===== src/rtl/arbitro_rr4.sv =====
`default_nettype none
// +----------------------------------------------------------------------------+
// | Module   : arbitro_rr4                                                     |
// | Purpose  : Four-way round-robin arbiter draining input FIFOs 0..3 into one |
// |            downstream FIFO with a fixed pop -> push latency of two cycles. |
// | Revision : 1.0  initial release                                            |
// +----------------------------------------------------------------------------+
module arbitro_rr4 #(
  parameter int unsigned DATA_WIDTH = 10,
  parameter logic [1:0]  START_PTR  = 2'd3
) (
  input  logic                  clk,
  input  logic                  rst,
  input  logic                  empty_FIFO_0,
  input  logic                  empty_FIFO_1,
  input  logic                  empty_FIFO_2,
  input  logic                  empty_FIFO_3,
  input  logic [DATA_WIDTH-1:0] data_out_FIFO_0,
  input  logic [DATA_WIDTH-1:0] data_out_FIFO_1,
  input  logic [DATA_WIDTH-1:0] data_out_FIFO_2,
  input  logic [DATA_WIDTH-1:0] data_out_FIFO_3,
  input  logic                  almost_full,
  input  logic                  enable,
  output logic                  pop_0,
  output logic                  pop_1,
  output logic                  pop_2,
  output logic                  pop_3,
  output logic                  push,
  output logic [DATA_WIDTH-1:0] data_out,
  output logic                  idle,
  output logic [1:0]            state
);

  typedef enum logic [1:0] {
    ST_IDLE   = 2'b00,
    ST_ACTIVE = 2'b01,
    ST_STALL  = 2'b10
  } state_t;

  state_t                  state_q, state_d;
  logic [1:0]              last_ptr_q, last_ptr_d;
  logic [3:0]              pop_q, pop_d;
  logic                    v1_q, v1_d;       // a word is being read out of an input FIFO this cycle
  logic [1:0]              sel1_q, sel1_d;   // which FIFO that word comes from
  logic                    push_q, push_d;
  logic [DATA_WIDTH-1:0]   data_q, data_d;
  logic                    idle_q, idle_d;

  logic [3:0]              empty_vec;
  logic [3:0]              elig;
  logic                    grant_found;
  logic [1:0]              grant_idx;
  logic                    grant_ok;
  logic                    pipe_empty;

  assign empty_vec  = {empty_FIFO_3, empty_FIFO_2, empty_FIFO_1, empty_FIFO_0};
  // A FIFO popped this cycle still shows its stale empty flag, so skip it once.
  assign elig       = ~empty_vec & ~pop_q;
  assign pipe_empty = (pop_q == 4'b0000) && !v1_q;
  assign grant_ok   = grant_found && enable && !almost_full && (state_q != ST_STALL);

  // Rotating-priority search starting just after the last granted FIFO.
  always_comb begin
    logic [1:0] cand;
    grant_found = 1'b0;
    grant_idx   = last_ptr_q;
    cand        = last_ptr_q;
    for (int i = 1; i <= 4; i++) begin
      cand = last_ptr_q + 2'(i);
      if (!grant_found && elig[cand]) begin
        grant_found = 1'b1;
        grant_idx   = cand;
      end
    end
  end

  // Next-state decision for the arbitration FSM.
  always_comb begin
    state_d = state_q;
    case (state_q)
      ST_IDLE: begin
        if (enable && !almost_full && (elig != 4'b0000)) state_d = ST_ACTIVE;
      end
      ST_ACTIVE: begin
        if (almost_full) begin
          state_d = ST_STALL;
        end else if (((elig == 4'b0000) || !enable) && pipe_empty) begin
          state_d = ST_IDLE;
        end
      end
      ST_STALL: begin
        if (!almost_full) state_d = ST_ACTIVE;
      end
      default: state_d = ST_IDLE;
    endcase
  end

  // Grant, two-stage read pipeline and idle computation.
  always_comb begin
    pop_d      = 4'b0000;
    last_ptr_d = last_ptr_q;
    if (grant_ok) begin
      pop_d[grant_idx] = 1'b1;
      last_ptr_d       = grant_idx;
    end
    // While a pop is outstanding last_ptr_q already names the popped FIFO.
    v1_d   = (pop_q != 4'b0000);
    sel1_d = last_ptr_q;
    push_d = v1_q;
    data_d = data_q;
    if (v1_q) begin
      case (sel1_q)
        2'd0:    data_d = data_out_FIFO_0;
        2'd1:    data_d = data_out_FIFO_1;
        2'd2:    data_d = data_out_FIFO_2;
        default: data_d = data_out_FIFO_3;
      endcase
    end
    idle_d = (state_d == ST_IDLE) && (pop_d == 4'b0000) && !push_d && !v1_d;
  end

  // State and registered outputs; reset overrides everything.
  always_ff @(posedge clk) begin
    if (rst) begin
      state_q    <= ST_IDLE;
      last_ptr_q <= START_PTR;
      pop_q      <= 4'b0000;
      v1_q       <= 1'b0;
      sel1_q     <= 2'd0;
      push_q     <= 1'b0;
      data_q     <= '0;
      idle_q     <= 1'b1;
    end else begin
      state_q    <= state_d;
      last_ptr_q <= last_ptr_d;
      pop_q      <= pop_d;
      v1_q       <= v1_d;
      sel1_q     <= sel1_d;
      push_q     <= push_d;
      data_q     <= data_d;
      idle_q     <= idle_d;
    end
  end

  assign pop_0    = pop_q[0];
  assign pop_1    = pop_q[1];
  assign pop_2    = pop_q[2];
  assign pop_3    = pop_q[3];
  assign push     = push_q;
  assign data_out = data_q;
  assign idle     = idle_q;
  assign state    = state_q;

endmodule
`default_nettype wire


===== config.mk =====
export PLATFORM = asap7
export DESIGN_NAME = arbitro_rr4
export DESIGN_NICKNAME = d
export VERILOG_FILES = /design/src/rtl/arbitro_rr4.sv
export SDC_FILE = /design/constraint.sdc
export NUM_CORES = 1
export LEC_CHECK = 0
export BUFFER_PORTS_ARGS = -buffer_cell BUFx2_ASAP7_75t_R
export CAP_MARGIN = 20
export CORE_UTILIZATION = 25
export CORNER = TC
export DETAILED_ROUTE_END_ITERATION = 12
export GPL_TIMING_DRIVEN = 0
export PLACE_DENSITY = 0.54
export SLEW_MARGIN = 20
export SYNTH_ARGS = -nofsm -noshare
export SYNTH_HDL_FRONTEND = slang
export SYNTH_SLANG_ARGS = --single-unit

===== constraint.sdc =====
# times in ps, capacitances in fF
create_clock -name clk -period 270 [get_ports clk]
set_input_delay 27 -clock clk [delete_from_list [all_inputs] [get_ports clk]]
set_output_delay 27 -clock clk [all_outputs]
set_load 1 [all_outputs]

### After elaboration in Yosys (flattened, before gate mapping)

Cells that the tools add are included.

| storage, ports and cells | value |
|---|---|
| word-level logic and storage cells | 80 |
| input bits | 48 |
| output and inout port bits | 18 |
| bits in registers | 23 |

| cells by class | value |
|---|---|
| muxes and demuxes | 25 |
| eq/ne operators | 5 |
| reduce and logical (&&, ||, !) cells | 30 |
| add/subtract/negate cells | 3 |
| order comparisons | 6 |
| bitwise logic cells | 3 |

Operators by type and width:

| kind | count |
|---|---|
| $pmux W10 S3 | 1 |
| $mux W2 | 8 |
| $lt A2 B3 Y1 const B | 5 |
| $logic_and A1 B1 Y1 | 14 |
| $logic_not A4 Y1 | 3 |
| $mux W1 | 9 |
| $bmux W1 S2 | 4 |
| $not A4 Y4 | 2 |
| $reduce_bool A4 Y1 | 2 |
| $logic_not A1 Y1 | 7 |
| $logic_not A2 Y1 | 3 |
| $pmux W2 S3 | 1 |
| $add A2 B2 Y2 const B | 2 |
| $and A4 B4 Y4 | 1 |
| $eq A2 B1 Y1 const B | 2 |
| $eq A2 B2 Y1 const B | 2 |
| $mux W4 | 1 |
| $add A2 B1 Y2 const B | 1 |
| $demux W1 S2 | 1 |
| $ge A2 B1 Y1 const B | 1 |
| $ne A2 B2 Y1 const B | 1 |
| $logic_or A1 B1 Y1 | 1 |

### Longest topological paths before layout

Gate-level depths: netlist of the first run.

| depth | value |
|---|---|
| depth in word-level cells | 23 |
| gate-level depth with buffers | 5 |
| depth with buffers taken out | 5 |

### Worst setup path before layout of the first run

No wires, ideal clock.

| timing | value |
|---|---|
| path type | reg-to-reg |
| from | register pop_q[3] |
| to | register pop_q[0] |
| buffers on the path | 0 |
| data required time | 249.2 ps |
| data arrival time | 212.0 ps |
| stages on the path, launching flop included | 5 |
| setup time | 20.8 ps |
| setup slack | 37.2 ps |
| period minus slack after synthesis | 232.8 ps |
| cells stage by stage | DFFHQNx1 -> OA211x2 -> OA21x2 -> OR5x1 -> NOR3x1 |

| between the ends | value |
|---|---|
| word-level cells in the longest chain between the ends | 19 |
| elaborated cells between the ends (all ways) | 33 |
| those cells by class | 2 x order compare; 19 x mux; 2 x bitwise; 10 x reduce/logical |

Ends and longest elaborated chain:

| item | line | RTL |
|---|---|---|
| start, declared | 42 | `logic [3:0] pop_q, pop_d;` |
| start signal, assigned | 136 | `pop_q <= pop_d;` |
| $not A4 Y4 * | 58 | `assign elig = ~empty_vec & ~pop_q;` |
| $and A4 B4 Y4 * | 58 |  |
| $bmux W1 S2 | 70 | `if (!grant_found && elig[cand]) begin` |
| $mux W1 (implied by the code) | 70 |  |
| $mux W1 | 70 |  |
| $logic_not A1 Y1 | 70 |  |
| $logic_and A1 B1 Y1 | 70 |  |
| $mux W1 | 70 |  |
| [... 3 more ...] | n/a |  |
| $logic_not A1 Y1 | 70 |  |
| $logic_and A1 B1 Y1 | 70 |  |
| $mux W2 | 70 |  |
| $lt A2 B3 Y1 (implied by the code) or $ge A2 B1 Y1 (tied branches) | 103 | `pop_d[grant_idx] = 1'b1;` |
| $logic_and A1 B1 Y1 (implied by the code) | 103 |  |
| $mux W1 (implied by the code) | 103 |  |
| $demux W1 S2 | 103 |  |
| $mux W4 * | 102 | `if (grant_ok) begin` |

Every way passes the cells marked *; elsewhere a longest branch is shown, timed or not. The select of a mux whose other input is x is not followed.
A chain may end at the register's enable or synchronous reset.

### Worst setup path after layout of the first run

| timing | value |
|---|---|
| from | register pop_q[3] |
| to | register pop_q[2] |

The elaborated chain is that of the path after synthesis.

==> results of run 1 <==
[power by group]
part / switching, W / internal (W)
Combinational: 0.0000318 / 0.0000425
Sequential: 0.00000499 / 0.000109
Clock: 0.0000314 / 0.0000270
Total: 0.0000682 / 0.000178
[metrics by stage]
stage,total power [W],hold slack (ps)
after floorplan,0.000171,46.6
after global placement,0.000193,55.8
after detailed placement,0.000193,56.4
after CTS,0.000248,7.54
after global routing,0.000254,6.61
final,0.000246,10.0
[kinds of logic (layout without fill, tap and decap cells)]
kind of cell,count (synthesis),after routing
AND/OR/NAND/NOR,52,52
AO/OA/AOI/OAI,55,55
flip-flops,23,23
buffers and inverters,37,106
[repair_timing]
item                                    4_1_cts  5_1_grt
hold buffers                                  1        0
endpoints found under the hold margin         4        0
endpoints found under the setup margin        0        0
[registers in the layout, summed over array words and instances (netlist names)]
name	flops
pop_q	4
idle	1
last_ptr_q	2
state	2
data_out	10
sel1_q	2
push	1
push_d	1
[cell type report]
type	instances	area, um^2
Tap cell	66	1.92
Sequential cell	23	6.71
Buffer	8	0.627
Inverter	29	1.34
Clock buffer	4	0.423
Multi-Input combinational cell	107	11.6
Fill cell	436	52.5
Timing Repair Buffer	65	4.74
[layout by cell type, fill, tap and decap left out, types with 2 or more instances in the layout]
cell type	Yosys	layout
AND2x2	18	18
AND3x1	3	3
AND4x1	2	2
AO21x1	15	15
AO222x2	10	10
AO32x1	2	2
AOI21x1	3	3
AOI22x1	2	2
BUFx2	7	75
DFFHQNx1	23	23
INVx1	25	25
INVx2	3	3
NAND2x1	16	16
NOR2x1	6	6
OA211x2	17	17
OA21x2	3	3
OR3x1	2	2
[layer usage]
metal,wire length (um),vias to the layer above
M1,-,728
M2,179,888
M3,194,92
M4,27,55
M5,74,0
M6,0,0
M7,0,-
[worst max-delay path: stages, from the launching register on]
cell and delay, ps:
DFFHQNx1 79, OA211x2 54, OA21x2 28, OR5x1 58, AOI21x1 18
[worst min path at each step]
stage                      from        end  slack (ps)  cells after the start
floorplan           almost_full       idle          47                      3
global placement            rst  sel1_q[1]          56                      2
detailed placement          rst  sel1_q[1]          56                      2
CTS                 almost_full   state[1]           8                      2
global route        almost_full   state[1]           7                      2
finish              almost_full   state[1]          10                      2
==> results.md, run 1 <==
- R2R setup slack: 23 ps
- Final std cells w/o fill: 302
- Final WL: 476 um
- CTS tree: built
- Post-CTS Resized: 0
- Starting DRT DRC Count: 24
- R2r startpoint: pop_q[3]
- Setup Skew: 4.27 ps
- Flops & latches, synth: 23
- TritonCTS Buffers: 3
- Tmin final: 247 ps
- DIE HEIGHT: 11 um
- Synth area leaders: DFFHQNx1 33%, OA211x2 9.8%, AO222x2 8.6%
- Vias per cell: 5.84
- Ant. Diodes: 0
- Port bufs: 64
- Final hold vios: 0
- Placed instance count: 297
- Routability cong.: 0.544
- Syn. warnings: 1
- Crit end category: flip-flop
- Reg2reg end: pop_q[2]
- Fmax: 4050 MHz
- GRT M4 Usage: 1.39%
- Worst reg2reg path depth: 4
- Mapped Area: 20.3 um^2
- Rel. slew slack: 80.9%
- Commonest cells in the netlist: 25 x INVx1, 23 x DFFHQNx1, 18 x AND2x2
- Synth area leader: DFFHQNx1
- Total negative setup slack: 0 ps
- Setup Buffers After CTS: 0
- Synthesized area per cell: 0.121 um^2
- Row count: 33
- Post-route design area: 27.3 um^2
- Residual DRC: 0
- Maximum VDD drop: 2.05 mV
- RSZ-0062 raised after global routing: false
- Die Width: 11 um
- CTS root buf: BUFx2
- First-pass GRT wire length: 755 um
- Post-DP HPWL: 405 um
- Largest net degree at the start of global routing: 14
- Syn Inst Count: 167
- Worst Hold Class: input pin to flip-flop
- Final setup fails: 0
- Final nets: 285
- Detail Route Antenna Nets: 0
- Via count: 1,763
- Max-slew violations: 0
- CP endpoint: pop_q[2]
- Clk slew on worst S/H paths: 41 ps
- Area after DPL: 26.8 um^2
- Die ar.: 121 um^2
- Post-synthesis adder-cell area fraction: 0%
- Yosys top cell area share: 33.1%
- Area Overhead vs Synth: 35.0%
- Simple-gate share of the synthesized area: 23.5%
- GRT Util Overall: 4.80%
- Largest family of logic cells by synthesized area: compound AO/OA/AOI/OAI gates
- Post-synthesis net count: 215
- Total of max-cap violations: 0
- Post-Place Worst Slack: 25.2 ps
- Top FF cell, synth: DFFHQNx1
- Initial Util: 25.4%
- Outcome: completed
- Ys async rst share: 0%
- Final Util: 34.2%
- Fraction of layout cells with a size suffix above 1: 55.9%
- Global route overflow: 0
- GRT busiest layer: M2
- M3 usage: 8.13%
- Htree depth: 1
- Fin crit share: 91.6%
- PwrDens: 9010 nW/um^2
- Compound-Gate Fraction of Synth Area: 33.6%
- WP data required: 309 ps
- Startpoint Class: flip-flop
- Top-count cell post-synth: INVx1
- XOR/XNOR share of the synthesized area: 0%
- Setup CP Type: flip-flop to flip-flop
- DRT Pass-1 Iters: 3
- Sink Count: 23
- Sequential cell area fraction in the yosys report: 33.1%
- Worst setup margin: 22.8 ps
- Max clock buf depth: 2
- Vias in the first global route: 1,767
- CP max FO: 6
- Synth cell types: 27
- Worst skew pair latency: 49 ps
- WP data arrival: 287 ps
- Slew at the pin closest to its max-slew limit: 61.0 ps
- Wire length per cell: 1.58 um
- # IOs: 66
- Pleak: 23.4 nW
- M2 Use GR: 9.37%
- Worst setup path startpoint: pop_q[3]
- Core Region: 79.9 um^2
Power figures use the tool's default switching activity.
==> run 2: changes to the inputs <==
--- a/config.mk
+++ b/config.mk
@@ -11,7 +11,7 @@
 export CORNER = TC
 export DETAILED_ROUTE_END_ITERATION = 12
 export GPL_TIMING_DRIVEN = 0
-export PLACE_DENSITY = 0.54
+export PLACE_DENSITY = 0.56
 export SLEW_MARGIN = 20
 export SYNTH_ARGS = -nofsm -noshare
 export SYNTH_HDL_FRONTEND = slang
==> constraint.sdc (replaced) <==
# times in ps, capacitances in fF
create_clock -name clk -period 220 [get_ports clk]
set_input_delay 22 -clock clk [delete_from_list [all_inputs] [get_ports clk]]
set_output_delay 22 -clock clk [all_outputs]
set_load 1 [all_outputs]
==> run 2 against run 1 <==
The flow now finishes with violations (setup timing). Utilization is 1.4 points higher. First-iteration DRC count grew to 3.9 times the previous value. Die area stayed put. Via count is 0.11% higher. Total power is 26% higher. Count of clock-buffer cells in the layout stayed put. Non-clock buffer count is 12 higher. Maximum frequency is 4.9% higher. Critical path type unchanged. Critical endpoint is now pop_q[0]. Largest cell class unchanged.
==> results.md, run 2 (synthesis gave the netlist of run 1 again) <==
- Via count: 1,765
- Worst setup margin: -15.7 ps
- Vias per cell: 5.62
- Crit end category: flip-flop
- Max-slew violations: 0
- Area Overhead vs Synth: 40.5%
- M2 Use GR: 10.8%
- Row count: 33
- Die Width: 11 um
- GRT M4 Usage: 1.59%
- Fin crit share: 107%
- Final Util: 35.6%
- PwrDens: 10,900 nW/um^2
- Sink Count: 23
- CP max FO: 5
- Pleak: 25.5 nW
- # IOs: 66
- Max reg flops: 10
- Htree depth: 1
- Routability cong.: 0.536
- Maximum VDD drop: 3.34 mV
- Worst Hold Class: input pin to flip-flop
- Post-Place Worst Slack: -22.2 ps
- RSZ-0062 raised after global routing: true
- Max clock buf depth: 2
- Final WL: 495 um
- Number of fill cells in the layout: 434
- Commonest non-fill, non-tap cell in the layout: BUFx2
- Placed instance count: 297
- Final nets: 297
- Final hold vios: 0
- Final setup fails: 6
- WP data arrival: 276 ps
- Ant. Diodes: 0
- GRT Util Overall: 5.00%
- Pwr Total: 0.000309 W
- Final Hold Slack: 4.26 ps
- Starting DRT DRC Count: 93
- Largest net degree at the start of global routing: 14
- Die ar.: 121 um^2
- First-pass GRT wire length: 781 um
- Vias in the first global route: 1,752
- Rel. slew slack: 82.6%
- Clk slew on worst S/H paths: 43 ps
- Port bufs: 64
- Fraction of layout cells with a size suffix above 1: 59.3%
- CTS root buf: BUFx2
- Commonest non-fill, non-tap cells in the layout: 74 x BUFx2, 25 x INVx1, 21 x DFFHQNx1
- DIE HEIGHT: 11 um
- Slew at the pin closest to its max-slew limit: 55.8 ps
- Failing checks: setup timing
- GRT busiest layer: M2
- Setup Skew: 4.38 ps
- M3 usage: 8.79%
- Worst skew pair latency: 49 ps
- Outcome: finished with violations
- Startpoint Class: flip-flop
- Core Region: 79.9 um^2
- TritonCTS Buffers: 3
- Setup CP Type: flip-flop to flip-flop
- Initial Util: 25.4%
- Detail Route Antenna Nets: 0
- Post-DP HPWL: 410 um
- Global route overflow: 0
- R2R setup slack: -16 ps
- Residual DRC: 0
- WP data required: 260 ps
- Tmin final: 236 ps
- Fmax: 4240 MHz
- Wire length per cell: 1.58 um
- Total of max-cap violations: 0
- CTS tree: built
- DRT Pass-1 Iters: 3
- Final std cells w/o fill: 314
run 2: worst paths after layout:
check                              startpoint   endpoint  cells past startpoint
worst max register to register       pop_q[3]   pop_q[0]                      4
worst max-delay path                 pop_q[3]   pop_q[0]                      4
worst min register to register  last_ptr_q[1]  sel1_q[1]                      2
worst min-delay path              almost_full   state[1]                      2
run 2: critical path, cell delays in order (launching register included):
cell and delay, ps:
DFFHQNx2 79, OA211x2 49, OA21x2 28, OR5x1 52, NOR3x1 17
run 2: stage by stage:
stage                     TNS, ps  area, um^2
after floorplan             -20.4        20.3
after global placement       -112        26.8
after detailed placement     -118        26.8
after CTS                   -48.5        28.1
after global routing        -86.6        28.4
final                       -48.7        28.4
run 2: power breakdown:
| group | switching, W | internal [W] | leakage [nW] |
|---|---|---|---|
| logic | 0.0000410 | 0.0000572 | 19.8 |
| registers | 0.00000556 | 0.000133 | 5.20 |
| clock network | 0.0000391 | 0.0000332 | 0.512 |
| total | 0.0000856 | 0.000224 | 25.5 |
run 2: what timing repair did:
item                                    in CTS  in global routing
gates cloned                                 0                  0
endpoints found under the setup margin      13                 14
resized for setup                            2                  2
hold buffers                                 1                  0
setup buffers                                8                  4
pin swaps                                    8                  5
hold endpoints to repair                     5                  0
run 2: cell type report:
class                   instances  area (um^2)  area share [%]
plain buffers                   8        0.642            2.26
clock buffers                   4        0.423            1.49
inverters                      29         1.34            4.72
multi-input cells             107         11.6            40.7
flip-flops and latches         23         6.74            23.7
well taps                      66         1.92            6.77
repair buffers                 77         5.79            20.3
run 2: routing by layer:
layer  up-vias  wire length, um
M7           -                0
M6           0                0
M5           0               56
M4          47               35
M3          93              215
M2         873              187
M1         752                -
